### src/rtl/axis_uart_tx_arb.sv
// rtl/axis_uart_tx_arb.sv - round-robin arbiter of N byte streams onto one UART TX stream
// Optional source-header byte per packet; packets longer than MAX_BEATS are force-released.
module axis_uart_tx_arb #(
  parameter int          N_SRC     = 4,
  parameter int          HDR_EN    = 1,
  parameter logic [7:0]  HDR_BASE  = 8'hA0,
  parameter int          MAX_BEATS = 256
) (
  input  logic                 aclk,
  input  logic                 aresetn,
  input  logic [N_SRC-1:0]     s_tvalid,
  input  logic [8*N_SRC-1:0]   s_tdata,
  input  logic [N_SRC-1:0]     s_tlast,
  output logic [N_SRC-1:0]     s_tready,
  output logic                 m_tvalid,
  output logic [7:0]           m_tdata,
  input  logic                 m_tready,
  output logic [2:0]           grant_id,
  output logic                 busy,
  output logic                 trunc_err
);

  localparam int              CNT_W    = $clog2(MAX_BEATS + 1);
  localparam logic [CNT_W-1:0] CNT_MAX = CNT_W'(MAX_BEATS);
  localparam logic [2:0]      LAST_IDX = 3'(N_SRC - 1);

  typedef enum logic [1:0] {S_IDLE, S_HDR, S_DATA} state_t;

  state_t           state_q, state_d;
  logic [2:0]       grant_q, grant_d;
  logic [2:0]       rr_ptr_q, rr_ptr_d;
  logic [CNT_W-1:0] cnt_q, cnt_d;
  logic             trunc_q, trunc_d;

  logic             sel_vld, sel_last;
  logic [7:0]       sel_data;
  logic             req_found;
  logic [2:0]       req_idx;
  logic [2:0]       next_ptr;

  always_comb begin
    sel_vld  = 1'b0;
    sel_last = 1'b0;
    sel_data = 8'h00;
    for (int i = 0; i < N_SRC; i++) begin
      if (grant_q == 3'(i)) begin
        sel_vld  = s_tvalid[i];
        sel_last = s_tlast[i];
        sel_data = s_tdata[8*i +: 8];
      end
    end
  end

  // Scan starts at rr_ptr and wraps; first valid requester wins.
  always_comb begin
    int idx;
    req_found = 1'b0;
    req_idx   = 3'd0;
    idx       = 0;
    for (int i = 0; i < N_SRC; i++) begin
      idx = int'(rr_ptr_q) + i;
      if (idx >= N_SRC) idx = idx - N_SRC;
      if (!req_found && s_tvalid[idx]) begin
        req_found = 1'b1;
        req_idx   = 3'(idx);
      end
    end
  end

  assign next_ptr = (grant_q == LAST_IDX) ? 3'd0 : grant_q + 3'd1;

  always_comb begin
    state_d  = state_q;
    grant_d  = grant_q;
    rr_ptr_d = rr_ptr_q;
    cnt_d    = cnt_q;
    trunc_d  = 1'b0;
    m_tvalid = 1'b0;
    m_tdata  = 8'h00;
    s_tready = '0;
    case (state_q)
      S_IDLE: begin
        cnt_d = '0;
        if (req_found) begin
          grant_d = req_idx;
          state_d = (HDR_EN != 0) ? S_HDR : S_DATA;
        end
      end
      S_HDR: begin
        m_tvalid = 1'b1;
        m_tdata  = HDR_BASE | {5'b00000, grant_q};
        if (m_tready) state_d = S_DATA;
      end
      S_DATA: begin
        m_tvalid = sel_vld;
        m_tdata  = sel_vld ? sel_data : 8'h00;
        for (int i = 0; i < N_SRC; i++) begin
          if (grant_q == 3'(i)) s_tready[i] = m_tready;
        end
        if (sel_vld && m_tready) begin
          cnt_d = cnt_q + 1'b1;
          // A tlast on the final allowed beat is a normal end, not a truncation.
          if (sel_last || (cnt_q + 1'b1) == CNT_MAX) begin
            state_d  = S_IDLE;
            rr_ptr_d = next_ptr;
            trunc_d  = !sel_last;
          end
        end
      end
      default: state_d = S_IDLE;
    endcase
  end

  always_ff @(posedge aclk or negedge aresetn) begin
    if (!aresetn) begin
      state_q  <= S_IDLE;
      grant_q  <= 3'd0;
      rr_ptr_q <= 3'd0;
      cnt_q    <= '0;
      trunc_q  <= 1'b0;
    end else begin
      state_q  <= state_d;
      grant_q  <= grant_d;
      rr_ptr_q <= rr_ptr_d;
      cnt_q    <= cnt_d;
      trunc_q  <= trunc_d;
    end
  end

  assign grant_id  = grant_q;
  assign busy      = (state_q != S_IDLE);
  assign trunc_err = trunc_q;

endmodule

### config.mk
export PLATFORM = asap7
export DESIGN_NAME = axis_uart_tx_arb
export DESIGN_NICKNAME = d
export VERILOG_FILES = /design/src/rtl/axis_uart_tx_arb.sv
export SDC_FILE = /design/constraint.sdc
export NUM_CORES = 1
export LEC_CHECK = 0
export ABC_AREA = 1
export BUFFER_PORTS_ARGS = -buffer_cell BUFx2_ASAP7_75t_R
export CAP_MARGIN = 20
export CELL_PAD_IN_SITES_DETAIL_PLACEMENT = 1
export CELL_PAD_IN_SITES_GLOBAL_PLACEMENT = 2
export CORE_AREA = 0.5 0.5 10.4 10.6
export CORNER = BC
export CTS_CLUSTER_SIZE = 24
export DETAILED_ROUTE_END_ITERATION = 12
export DIE_AREA = 0 0 10.9 11.1
export PLACE_DENSITY = 0.84
export SLEW_MARGIN = 5
export SYNTH_ARGS = -nofsm -noshare
export SYNTH_HDL_FRONTEND = slang
export SYNTH_SLANG_ARGS = --single-unit
### constraint.sdc
# times in ps, capacitances in fF
create_clock -name aclk -period 270 [get_ports aclk]
set_input_delay 54 -clock aclk [delete_from_list [all_inputs] [get_ports aclk]]
set_output_delay 54 -clock aclk [all_outputs]
set_load 5 [all_outputs]
### asap7_excerpts/config.mk
# Some lines of asap7/config.mk
# The design's config.mk overrides what is set with ?=.
export DONT_USE_CELLS          = *x1p*_ASAP7* *xp*_ASAP7*
export DONT_USE_CELLS          += SDF* ICG*
export IO_PLACER_H             ?= M4
export IO_PLACER_V             ?= M5
export PLACE_DENSITY ?= 0.60
export MIN_ROUTING_LAYER       ?= M2
export MIN_CLK_ROUTING_LAYER   ?= M4
export MAX_ROUTING_LAYER       ?= M7
### asap7_excerpts/tech.lef
# Some lines of asap7/lef/asap7_tech_1x_201209.lef
LAYER M2
  TYPE ROUTING ;
  DIRECTION HORIZONTAL ;
  WIDTH 0.018 ;
  PITCH 0.045 0.036 ;
END M2
LAYER M3
  TYPE ROUTING ;
  DIRECTION VERTICAL ;
  PITCH 0.036 ;
  WIDTH 0.018 ;
END M3
LAYER M4
  TYPE ROUTING ;
  DIRECTION HORIZONTAL ;
  PITCH 0.048 ;
  WIDTH 0.024 ;
END M4
LAYER M5
  TYPE ROUTING ;
  DIRECTION VERTICAL ;
  PITCH 0.048 ;
  WIDTH 0.024 ;
END M5
LAYER M6
  TYPE ROUTING ;
  DIRECTION HORIZONTAL ;
  PITCH 0.064 ;
  WIDTH 0.032 ;
END M6
LAYER M7
  TYPE ROUTING ;
  DIRECTION VERTICAL ;
  PITCH 0.064 ;
  WIDTH 0.032 ;
  TYPE ROUTING ;
  DIRECTION VERTICAL ;
END M7
# Some lines of asap7/lef/asap7sc7p5t_28_R_1x_220121a.lef
SITE asap7sc7p5t
  CLASS CORE ;
  SIZE 0.054 BY 0.270 ;
END asap7sc7p5t
### asap7_excerpts/setRC.tcl
# Some lines of asap7/setRC.tcl
# Resistance in kohm and capacitance in fF, per um of wire. Final timing uses extracted values instead.
set_layer_rc -layer M2 -resistance 4.62311E-02 -capacitance 1.84542E-01
set_layer_rc -layer M3 -resistance 3.63251E-02 -capacitance 1.53955E-01
set_layer_rc -layer M4 -resistance 2.03083E-02 -capacitance 1.89434E-01
set_layer_rc -layer M5 -resistance 1.93005E-02 -capacitance 1.71593E-01
set_layer_rc -layer M6 -resistance 1.18619E-02 -capacitance 1.76146E-01
set_layer_rc -layer M7 -resistance 1.25311E-02 -capacitance 1.47030E-01
set_wire_rc -signal -resistance 3.23151E-02 -capacitance 1.73323E-01
set_wire_rc -clock -resistance 5.13971E-02 -capacitance 1.44549E-01
### asap7_excerpts/cells.lib
/* Excerpt of the cell library that the flow read, with its values unchanged. It holds, for a
   selection of cell families, the type with the most instances after synthesis (run 1). Some cells
   of the worst setup path after synthesis (run 1) are included. Some of that path's arcs have their
   delay table, with only the index points near the path's slews and loads. Of an arc's conditions,
   only those that set its delay on the path are kept. Further tables are examples, with their first
   few index points only. All files have the units and conditions of the first. Everything else is
   left out. */
/* asap7/lib/NLDM/asap7sc7p5t_INVBUF_RVT_FF_nldm_220122.lib.gz */
library (asap7sc7p5t_INVBUF_RVT_FF_nldm_211120) {
  delay_model : table_lookup;
  capacitive_load_unit (1,ff);
  leakage_power_unit : "1pW";
  time_unit : "1ps";
  voltage_unit : "1V";
  input_threshold_pct_fall : 50;
  input_threshold_pct_rise : 50;
  nom_temperature : 0;
  nom_voltage : 0.77;
  output_threshold_pct_fall : 50;
  output_threshold_pct_rise : 50;
  slew_lower_threshold_pct_fall : 10;
  slew_lower_threshold_pct_rise : 10;
  slew_upper_threshold_pct_fall : 90;
  slew_upper_threshold_pct_rise : 90;
  operating_conditions (PVT_0P77V_0C) {
    process : 1;
    temperature : 0;
    voltage : 0.77;
  }
  lu_table_template (delay_template_7x7_x1) {
    variable_1 : input_net_transition;
    variable_2 : total_output_net_capacitance;
  }
  cell (BUFx6f_ASAP7_75t_R) {
    area : 0.1458;
    pin (Y) {
      direction : output;
      function : "A";
      timing () {
        related_pin : "A";
        timing_sense : positive_unate;
        timing_type : combinational;
        cell_fall (delay_template_7x7_x1) {
          index_1 ("40, 80, 160");
          index_2 ("5.76, 11.52, 23.04");
          values ( \
            "22.59, 25.426, 30.38", \
            "28.9333, 31.9833, 37.1106", \
            "37.8226, 41.1084, 46.4533" \
          );
        }
      }
    }
    pin (A) {
      direction : input;
      capacitance : 1.33316;
      rise_capacitance : 1.33316;
      fall_capacitance : 1.32962;
    }
  }
  cell (INVx1_ASAP7_75t_R) {
    area : 0.04374;
    leakage_power () {
      value : 32.6162;
    }
    pin (Y) {
      direction : output;
      function : "!A";
      timing () {
        related_pin : "A";
        timing_sense : negative_unate;
        timing_type : combinational;
        cell_fall (delay_template_7x7_x1) {
          index_1 ("20, 40");
          index_2 ("5.76, 11.52, 23.04");
          values ( \
            "21.2492, 34.4354, 61.0358", \
            "27.2499, 40.9069, 67.4718" \
          );
        }
      }
    }
    pin (A) {
      direction : input;
      capacitance : 0.683716;
      rise_capacitance : 0.683678;
      fall_capacitance : 0.683716;
    }
  }
}
/* asap7/lib/NLDM/asap7sc7p5t_OA_RVT_FF_nldm_211120.lib.gz */
library (asap7sc7p5t_OA_RVT_FF_nldm_211120) {
  lu_table_template (delay_template_7x7_x1) {
    variable_1 : input_net_transition;
    variable_2 : total_output_net_capacitance;
  }
  cell (OAI22x1_ASAP7_75t_R) {
    area : 0.1458;
    pin (Y) {
      direction : output;
      function : "(!A1 * !A2) + (!B1 * !B2)";
      timing () {
        related_pin : "A1";
        timing_sense : negative_unate;
        timing_type : combinational;
        when : "(!A2 * B1 * !B2)";
        cell_fall (delay_template_7x7_x1) {
          index_1 ("5, 10, 20");
          index_2 ("1.44, 2.88, 5.76, 11.52");
          values ( \
            "8.77998, 11.6962, 17.4649, 28.9556", \
            "10.2902, 13.203, 18.9546, 30.3749", \
            "12.966, 16.2513, 22.0243, 33.4222" \
          );
        }
      }
    }
    pin (A1) {
      direction : input;
      capacitance : 1.19764;
      rise_capacitance : 1.18129;
      fall_capacitance : 1.19764;
    }
    pin (A2) {
      direction : input;
      capacitance : 1.33519;
      rise_capacitance : 1.33519;
      fall_capacitance : 1.33423;
    }
    pin (B1) {
      direction : input;
      capacitance : 1.10439;
      rise_capacitance : 1.10301;
      fall_capacitance : 1.10439;
    }
    pin (B2) {
      direction : input;
      capacitance : 1.24926;
      rise_capacitance : 1.24926;
      fall_capacitance : 1.23281;
    }
  }
}
/* asap7/lib/NLDM/asap7sc7p5t_SIMPLE_RVT_FF_nldm_211120.lib.gz */
library (asap7sc7p5t_SIMPLE_RVT_FF_nldm_250407) {
  lu_table_template (delay_template_7x7) {
    variable_1 : input_net_transition;
    variable_2 : total_output_net_capacitance;
  }
  power_lut_template (power_template_7x7) {
    variable_1 : input_transition_time;
    variable_2 : total_output_net_capacitance;
  }
  cell (AND4x1_ASAP7_75t_R) {
    area : 0.10206;
    pin (Y) {
      direction : output;
      function : "(A * B * C * D)";
      timing () {
        related_pin : "A";
        timing_sense : positive_unate;
        timing_type : combinational;
        cell_rise (delay_template_7x7) {
          index_1 ("5, 10, 20");
          index_2 ("0.72, 1.44, 2.88");
          values ( \
            "19.0343, 21.9196, 26.763", \
            "20.1919, 23.0759, 27.9072", \
            "22.7831, 25.654, 30.4707" \
          );
        }
      }
    }
    pin (A) {
      direction : input;
      capacitance : 0.65759;
      rise_capacitance : 0.656388;
      fall_capacitance : 0.65759;
    }
    pin (B) {
      direction : input;
      capacitance : 0.613859;
      rise_capacitance : 0.613859;
      fall_capacitance : 0.603316;
    }
    pin (C) {
      direction : input;
      capacitance : 0.612111;
      rise_capacitance : 0.612111;
      fall_capacitance : 0.600632;
    }
    pin (D) {
      direction : input;
      capacitance : 0.630056;
      rise_capacitance : 0.630056;
      fall_capacitance : 0.617848;
    }
  }
  cell (NAND2x1_ASAP7_75t_R) {
    area : 0.08748;
    cell_leakage_power : 73.0228;
    leakage_power () {
      value : 73.0228;
    }
    pin (Y) {
      direction : output;
      function : "(!A) + (!B)";
      timing () {
        related_pin : "B";
        timing_sense : negative_unate;
        timing_type : combinational;
        cell_rise (delay_template_7x7) {
          index_1 ("40, 80, 160");
          index_2 ("0.72, 1.44, 2.88");
          values ( \
            "13.3297, 16.99, 22.7989", \
            "18.2496, 23.0692, 30.6842", \
            "25.8527, 32.0535, 42.1948" \
          );
        }
      }
      internal_power () {
        related_pin : "B";
        rise_power (power_template_7x7) {
          index_1 ("5, 10, 20");
          index_2 ("0.72, 1.44, 2.88");
          values ( \
            "0.258992, 0.283162, 0.305277", \
            "0.236216, 0.257186, 0.281577", \
            "0.228164, 0.240709, 0.257539" \
          );
        }
      }
    }
    pin (A) {
      direction : input;
      capacitance : 1.07898;
      rise_capacitance : 1.07898;
      fall_capacitance : 1.04531;
    }
    pin (B) {
      direction : input;
      capacitance : 1.08055;
      rise_capacitance : 1.07894;
      fall_capacitance : 1.08055;
    }
  }
  cell (NOR2x1_ASAP7_75t_R) {
    area : 0.08748;
    cell_leakage_power : 45.8729;
    leakage_power () {
      value : 45.8729;
    }
    pin (Y) {
      direction : output;
      function : "(!A * !B)";
      internal_power () {
        related_pin : "B";
        rise_power (power_template_7x7) {
          index_1 ("5, 10, 20");
          index_2 ("0.72, 1.44");
          values ( \
            "0.582777, 0.596245", \
            "0.567803, 0.578972", \
            "0.565157, 0.570824" \
          );
        }
      }
    }
    pin (A) {
      direction : input;
      capacitance : 1.08944;
      rise_capacitance : 1.05275;
      fall_capacitance : 1.08944;
    }
    pin (B) {
      direction : input;
      capacitance : 1.10419;
      rise_capacitance : 1.10419;
      fall_capacitance : 1.10223;
    }
  }
}
/* asap7/lib/NLDM/asap7sc7p5t_SEQ_RVT_FF_nldm_220123.lib */
library (asap7sc7p5t_SEQ_RVT_FF_nldm_220123) {
  lu_table_template (delay_template_7x7) {
    variable_1 : input_net_transition;
    variable_2 : total_output_net_capacitance;
  }
  cell (DFFASRHQNx1_ASAP7_75t_R) {
    area : 0.37908;
    pin (QN) {
      direction : output;
      function : "IQN";
      timing () {
        related_pin : "CLK";
        timing_sense : non_unate;
        timing_type : rising_edge;
        cell_fall (delay_template_7x7) {
          index_1 ("5, 10, 20");
          index_2 ("5.76, 11.52, 23.04");
          values ( \
            "56.3899, 71.9257, 99.6584", \
            "57.9249, 73.4601, 101.169", \
            "60.73, 76.2625, 103.966" \
          );
        }
      }
    }
    pin (CLK) {
      direction : input;
      capacitance : 0.503152;
      rise_capacitance : 0.503152;
      fall_capacitance : 0.502958;
    }
    pin (D) {
      direction : input;
      capacitance : 0.623429;
      rise_capacitance : 0.623429;
      fall_capacitance : 0.620511;
    }
    pin (RESETN) {
      direction : input;
      capacitance : 0.802909;
      rise_capacitance : 0.802909;
      fall_capacitance : 0.800303;
    }
    pin (SETN) {
      direction : input;
      capacitance : 1.16446;
      rise_capacitance : 1.16211;
      fall_capacitance : 1.16446;
    }
    ff (IQN,IQNN) {
      clear : "!SETN";
      clocked_on : "CLK";
      next_state : "!D";
      preset : "!RESETN";
    }
  }
}
---- Use of the excerpt's cells after synthesis (run 1) ----
cells by type
  cell type         count  total area (µm²)
  NAND2x1           62     5.424
  NOR2x1            39     3.412
  INVx1             38     1.662
  DFFASRHQNx1       18     6.823
  AND4x1            4      0.408
  OAI22x1           3      0.437
  BUFx6f            2      0.292
  other types (26)  111    13.909
  total             277    32.368

---- Slew, load and delay along the worst setup path after synthesis (run 1) ----
OpenSTA, ideal clock, no wires.
start of the path
  path type ............................... register to output
  launch clock arrival .................... 0.0 ps
arcs
  cell type    arc        edge in and out  input slew (ps)  load (fF)  arc delay (ps)
  DFFASRHQNx1  CLK -> QN  rise -> fall     0.0              8.13       61.3
  BUFx6f       A -> Y     fall -> fall     51.3             12.52      27.7
  NAND3x2      B -> Y     fall -> rise     15.4             3.97       16.5
  INVx1        A -> Y     rise -> fall     22.7             9.00       29.5
  NAND2x1      B -> Y     fall -> rise     46.6             0.66       13.8
  AND4x1       A -> Y     rise -> rise     15.3             1.18       23.4
  OAI22x1      A1 -> Y    rise -> fall     13.2             5.00       18.4
end of the path
  arrival time ............................ 190.6 ps
  required time ........................... 216.0 ps
  setup slack ............................. 25.4 ps

==> impl_metrics.env, run 1 <==
export IMPL_status="finished with violations"
export IMPL_violations="setup timing"
export IMPL_fin_crit_sh_pct=101
export IMPL_insertion_delay_ps=34
export IMPL_ant_nets=0
export IMPL_drt_iter0_drc=43
export IMPL_yosysMostFrequentCell="NAND2x1"
export IMPL_top_level_ports=61
export IMPL_yosys_register_bits=18
export IMPL_grt_max_degree=19
export IMPL_synth_xor_area_share_pct=2.48
export IMPL_avgRoutedWirePerCell_um=1.65
export IMPL_end_kind="output port"
export IMPL_cts_tree="done"
export IMPL_timing_final_crit_period_ps=273
export IMPL_synth_comb_area_leader="simple AND/OR/NAND/NOR gates"
export IMPL_post_synth_top_area_cell="DFFASRHQNx1"
export IMPL_die_area_um2=121
export IMPL_yosys_warnings=1
export IMPL_reg2reg_depth=11
export IMPL_required_ps=216
export IMPL_synthTopCellsByCount="62 x NAND2x1, 39 x NOR2x1, 38 x INVx1, 28 x OAI21x1, 18 x DFFASRHQNx1"
export IMPL_io_buffers=60
export IMPL_tightest_slew_ps=73.4
export IMPL_numCtsBuffers=3
export IMPL_coreArea_um2=98.2
export IMPL_root_buffer="BUFx2"
export IMPL_yosysTopAreaCellShare_pct=21.1
export IMPL_setup_viol=5
export IMPL_cp_startpoint="grant_id[0]$_DFFE_PN0P_"
export IMPL_syn_inst=277
export IMPL_stdcell_area_um2=42.3
export IMPL_relSlewSlack_pct=77.1
export IMPL_path_cells="BUFx6f -> INVx6 -> NAND3x2 -> NOR2x1 -> NOR2x1 -> AO21x1 -> BUFx3 -> OAI22x1 -> BUFx3"
export IMPL_gp_congestion=0.529
export IMPL_crit_end="m_tdata[0]"
export IMPL_clk_pin_slew_worst_paths_ps=25
export IMPL_wl_m2_um=310
export IMPL_synth_main_ff_cell="DFFASRHQNx1"
export IMPL_fmax_mhz=3660
export IMPL_drive_above_1_share_pct=35.5
export IMPL_finalMaxSlewViolations=0
export IMPL_clock_skew_ps=3.02
export IMPL_hpwl_um=576
export IMPL_cts_sinks=18
export IMPL_routed_wl_um=751
export IMPL_finalNonFillerCells=454
export IMPL_arrival_ps=219
export IMPL_area_growth_pct=30.6
export IMPL_place_worst_setup_slack_ps=17.2
export IMPL_grt_pass1_vias=2558
export IMPL_worstSetupPathType="register to output port"
export IMPL_rows=37
export IMPL_rr_endpoint="cnt_q[4]$_DFFE_PN0P_"
export IMPL_drcViolationCount=0
export IMPL_grt_pass1_wl_mm=1.21
export IMPL_synth_cell_types=33
export IMPL_finalHoldViolations=0
export IMPL_dp_cells=427
export IMPL_p_leak_nw=24.6
export IMPL_cp_start_kind="register"
export IMPL_htreeDepth=1
export IMPL_n_fill_cell=711
export IMPL_power_density_mw_per_mm2=25200
export IMPL_worst_slack_ps=-3.16
export IMPL_die_y_um=11.1
export IMPL_cpPeakStageDelay_ps=48
export IMPL_worstPathMaxFanout=7
export IMPL_rrSetupSlack_ps=32
export IMPL_cts_max_path_buffers=2
export IMPL_route_m3_wl_um=370
export IMPL_synth_simple_area_share_pct=44.2
export IMPL_viasPerCell=5.76
export IMPL_critPathSlowestCell="DFFASRHQNx1"
export IMPL_ys_seq_area_share_pct=21.1
export IMPL_rr_startpoint="grant_id[0]$_DFFE_PN0P_"
export IMPL_fin_nets=424
export IMPL_placed_area_um2=39.3
export IMPL_async_flop_share_pct=100
export IMPL_peakVddDrop_v=0.00611
export IMPL_hp_class="input port to asynchronous set/reset pin"
export IMPL_netlist_area_um2=32.4
export IMPL_route_m4_wl_um=52
export IMPL_drv_cap=0
export IMPL_synth_fa_ha_area_share_pct=0
export IMPL_rsz0062_at_grt="true"
export IMPL_die_w_um=10.9
export IMPL_globalRouteTotalUtil_pct=7.69
export IMPL_diodes=0
export IMPL_first_pass_iters=2
export IMPL_synth_compound_area_share_pct=21.7
export IMPL_overflow=0
export IMPL_initial_utilization_pct=33.0
export IMPL_vias=2615
export IMPL_synthTopCellsByArea="DFFASRHQNx1 21%, NAND2x1 17%, NOR2x1 11%"
export IMPL_syn_area_per_cell_um2=0.117
worst min-delay path by stage:
| stage | start | cells after the start | to |
|---|---|---|---|
| 2_1_floorplan | aresetn | 0 | cnt_q[0]$_DFFE_PN0P_ |
| 6_report | aresetn | 1 | cnt_q[4]$_DFFE_PN0P_ |
| 5_1_grt | aresetn | 1 | cnt_q[4]$_DFFE_PN0P_ |
| 3_5_place_dp | rr_ptr_q[2]$_DFFE_PN0P_ | 2 | rr_ptr_q[2]$_DFFE_PN0P_ |
| 4_1_cts | aresetn | 1 | cnt_q[4]$_DFFE_PN0P_ |
| 3_3_place_gp | rr_ptr_q[2]$_DFFE_PN0P_ | 2 | rr_ptr_q[2]$_DFFE_PN0P_ |
power by group:
group | switching, mW | internal (mW) | total, mW
combinational | 0.546 | 0.328 | 0.874
sequential | 0.0278 | 0.0986 | 0.126
clock | 0.0326 | 0.0317 | 0.0643
worst max-delay path, delay by kind of cell (launching register included):
kind / cells / cell delay [ps]
AO/OA/AOI/OAI: 2 / 29
buffers and inverters: 4 / 66
AND/OR/NAND/NOR: 3 / 38
flip-flops: 1 / 48
kinds of logic (layout without fill, tap and decap cells):
| family | after synthesis | after routing |
|---|---|---|
| xor gates and xnor gates | 5 | 5 |
| buffers and inverters | 52 | 137 |
| DFF | 18 | 18 |
| and+or+nand+nor | 143 | 144 |
| other | 1 | 18 |
| AOI/OAI and AO/OA | 58 | 58 |
timing repair:
| item | in CTS | in global routing |
|---|---|---|
| resized for setup | 14 | 10 |
| hold buffers | 0 | 0 |
| setup buffers | 15 | 6 |
| endpoints found under the setup margin | 9 | 9 |
| pin swaps | 5 | 5 |
| gates cloned | 2 | 0 |
routing by layer:
layer  part of all wire [%]  track usage [%]
M7                        0                0
M2                       41             18.5
M6                        0                0
M4                      6.9             1.48
M5                      2.3             1.28
M3                       49             15.8
cell type report:
type / count / area (um^2) / share of cell area, %
tie cells: 18 / 0.787 / 1.86
clock buffers: 4 / 0.394 / 0.931
multi-input cells: 207 / 22.4 / 53.0
well taps: 74 / 2.16 / 5.10
inverters: 44 / 2.27 / 5.38
repair buffers: 89 / 7.45 / 17.6
flip-flops and latches: 18 / 6.82 / 16.1
state kept, by name, summed over array words and instances, names as in the netlist:
name / cells
rr_ptr_q: 3
state_q: 2
cnt_q: 9
trunc_err: 1
grant_id: 3
cells in the final DEF, fill, tap and decap left out:
cell type and count:
NAND2x1 62, BUFx2 54, NOR2x1 37, INVx1 35
BUFx3 31, OAI21x1 28, DFFASRHQNx1 18, TIEHIx1 18
AOI21x1 10, NOR2x2 9, NAND3x1 9, AND3x1 8
BUFx6f 7, AND2x2 6, INVx2 5, AOI22x1 5
XOR2x2 5, AND4x1 4, OA21x2 4, NAND2x2 3
AO21x1 3, OAI22x1 3, OA211x2 3, NAND3x2 2
INVx3 2, AOI221x1 2, NOR3x1 2, INVx6 1
INVx11 1, OR3x1 1, OR2x2 1, BUFx8 1
per-stage QoR:
step | hold WS (ps) | utilization (%) | power (mW) | setup TNS [ps]
finish | 23.1 | 43.1 | 1.06 | -9.02
floorplan | 37.1 | - | 0.802 | 0
CTS | 24.4 | 42.2 | 1.05 | -4.25
detailed placement | 44.2 | 40.0 | 0.903 | 0
global placement | 44.7 | 40.0 | 0.902 | 0
global route | 23.1 | 43.1 | 1.11 | -62.4
Power figures use the tool's default switching activity.
==> run 2, diff against run 1 <==
--- a/config.mk
+++ b/config.mk
@@ -10,11 +10,11 @@
 export CAP_MARGIN = 20
 export CELL_PAD_IN_SITES_DETAIL_PLACEMENT = 1
 export CELL_PAD_IN_SITES_GLOBAL_PLACEMENT = 2
-export CORE_AREA = 0.5 0.5 10.4 10.6
+export CORE_AREA = 0.5 0.5 9.6 11.5
 export CORNER = BC
 export CTS_CLUSTER_SIZE = 24
 export DETAILED_ROUTE_END_ITERATION = 12
-export DIE_AREA = 0 0 10.9 11.1
+export DIE_AREA = 0 0 10.1 12
 export PLACE_DENSITY = 0.84
 export SLEW_MARGIN = 5
 export SYNTH_ARGS = -nofsm -noshare
==> run 2 against run 1 <==
The flow still finishes with violations (setup timing). Largest cell class unchanged. Sequential cell count is the same. Cell count rose by 2.2%. Worst hold slack got worse by 1.8 ps. Sequential share of layout area decreased by 0.20 points. Global-route usage grew 0.14 points. Fmax increased by 0.37%. Final area increased by 1.2%. Die area increased by 0.17%. Critical path depth is the same. Non-clock buffer count rose by 5.
==> impl_metrics.env, run 2 (synthesis gave the netlist of run 1 again) <==
export IMPL_status="finished with violations"
export IMPL_violations="setup timing"
export IMPL_drv_cap=0
export IMPL_worst_slack_ps=-2.16
export IMPL_wl_m2_um=275
export IMPL_rrSetupSlack_ps=16
export IMPL_die_y_um=12
export IMPL_area_growth_pct=32.3
export IMPL_overflow=0
export IMPL_initial_utilization_pct=33.2
export IMPL_top_level_ports=61
export IMPL_regMostFlops="cnt_q"
export IMPL_cts_sinks=18
export IMPL_gp_congestion=0.534
export IMPL_numCtsBuffers=3
export IMPL_io_buffers=60
export IMPL_end_kind="output port"
export IMPL_stdcell_area_um2=42.8
export IMPL_finalMaxSlewViolations=0
export IMPL_final_cell_mix="62 x NAND2x1, 51 x BUFx2, 38 x NOR2x1, 35 x INVx1, 35 x BUFx3"
export IMPL_grt_pass1_wl_mm=1.23
export IMPL_finalNonFillerCells=464
export IMPL_grt_pass1_vias=2774
export IMPL_placed_area_um2=39.4
export IMPL_die_area_um2=121
export IMPL_setup_viol=4
export IMPL_setup_tns_ps=-5.57
export IMPL_avgRoutedWirePerCell_um=1.68
export IMPL_rr_startpoint="grant_id[0]$_DFFE_PN0P_"
export IMPL_fmax_mhz=3670
export IMPL_timing_final_crit_period_ps=272
export IMPL_first_pass_iters=2
export IMPL_hpwl_um=602
export IMPL_p_leak_nw=25.1
export IMPL_seqCellArea_um2=6.82
export IMPL_routed_wl_um=778
export IMPL_rr_endpoint="cnt_q[2]$_DFFE_PN0P_"
export IMPL_place_worst_setup_slack_ps=22.1
export IMPL_drive_above_1_share_pct=36.2
export IMPL_rows=40
export IMPL_multi_input_area_um2=22.4
export IMPL_clk_pin_slew_worst_paths_ps=16
export IMPL_clock_skew_ps=1.90
export IMPL_reg2reg_depth=13
export IMPL_htreeDepth=1
export IMPL_route_m3_wl_um=423
export IMPL_hp_class="input port to asynchronous set/reset pin"
export IMPL_coreArea_um2=97.4
export IMPL_cts_tree="done"
export IMPL_die_w_um=10.1
export IMPL_viasPerCell=5.69
export IMPL_globalRouteTotalUtil_pct=7.84
export IMPL_worstPathMaxFanout=5
export IMPL_final_common_cell="NAND2x1"
export IMPL_n_fill_cell=728
export IMPL_grt_use_m4_pct=1.16
export IMPL_route_m4_wl_um=40
export IMPL_insertion_delay_ps=38
export IMPL_grt_util_m3_pct=17.8
export IMPL_total_power_mw=1.08
export IMPL_tightest_slew_ps=76.9
export IMPL_drcViolationCount=0
export IMPL_drt_iter0_drc=17
export IMPL_diodes=0
export IMPL_grt_most_used_layer="M3"
export IMPL_root_buffer="BUFx4"
export IMPL_required_ps=216
export IMPL_worstSetupPathType="register to output port"
export IMPL_vias=2641
export IMPL_cp_start_kind="register"
export IMPL_finalHoldViolations=0
export IMPL_peakVddDrop_v=0.00682
export IMPL_ant_nets=0
export IMPL_rsz0062_at_grt="true"
export IMPL_use_m2_pct=16.3
export IMPL_fin_nets=429
export IMPL_grt_max_degree=19
export IMPL_postCtsHoldBufs=0
export IMPL_dp_cells=433
export IMPL_power_density_mw_per_mm2=25300
export IMPL_largest_reg_flops=9
export IMPL_cts_max_path_buffers=2
export IMPL_arrival_ps=218
export IMPL_fin_crit_sh_pct=101
export IMPL_relSlewSlack_pct=76.0
run 2: cell types whose count changed in the layout (fill, tap and decap cells not counted):
| cell | previous run | this run |
|---|---|---|
| BUFx8 | 1 | 0 |
| INVx5 | 0 | 1 |
| NOR2x2 | 9 | 8 |
| BUFx6f | 7 | 8 |
| AO21x2 | 0 | 1 |
| NOR2x1 | 37 | 38 |
| BUFx3 | 31 | 35 |
| BUFx2 | 54 | 51 |
| BUFx4 | 0 | 3 |
| AO21x1 | 3 | 2 |
| INVx6 | 1 | 0 |
run 2: cell type report:
cell class | count | share of cell area [%]
inverter | 44 | 5.28
tap | 80 | 5.45
sequential | 18 | 15.9
clock buffer | 3 | 0.715
tie | 18 | 1.84
timing repair buffer | 94 | 18.6
multi-input combinational | 207 | 52.2
run 2: report_power, final:
part / total (mW) / internal [mW] / switching, mW
combinational: 0.899 / 0.349 / 0.550
clock: 0.0574 / 0.0268 / 0.0306
sequential: 0.126 / 0.0991 / 0.0268
total: 1.08 / 0.475 / 0.608
run 2: worst max-delay path by stage:
stage / to / startpoint
2_1_floorplan: m_tdata[2] / grant_id[2]$_DFFE_PN0P_
3_3_place_gp: m_tdata[2] / grant_id[1]$_DFFE_PN0P_
3_5_place_dp: m_tdata[2] / grant_id[2]$_DFFE_PN0P_
4_1_cts: m_tdata[1] / grant_id[1]$_DFFE_PN0P_
5_1_grt: m_tdata[2] / grant_id[1]$_DFFE_PN0P_
6_report: m_tdata[1] / grant_id[1]$_DFFE_PN0P_
run 2: critical path: stages (launching register included):
cell         delay [ps]
DFFASRHQNx1          43
BUFx6f               20
NOR2x2               12
NAND2x2              15
NOR2x1               11
NOR2x1               11
AO21x2               21
BUFx6f               16
OAI22x1               9
BUFx3                19
run 2: routing by layer:
layer / vias to the layer above / share of wire (%)
M5: 0 / 5.0
M3: 112 / 54
M2: 1405 / 35
M6: 0 / 0
M7: - / 0
M1: 1076 / -
M4: 48 / 5.1
run 2: timing repair:
| item | in CTS | in global routing |
|---|---|---|
| gates cloned | 2 | 0 |
| endpoints found under the setup margin | 9 | 9 |
| setup buffers | 12 | 14 |
| resized for setup | 18 | 7 |
| pin swaps | 6 | 7 |
run 2: per-stage QoR:
step,hold slack (ps),util (%)
after floorplan,37.1,-
after global placement,46.1,40.5
after detailed placement,45.8,40.5
after CTS,22.4,42.4
after global routing,22.5,44.0
final,21.4,44.0
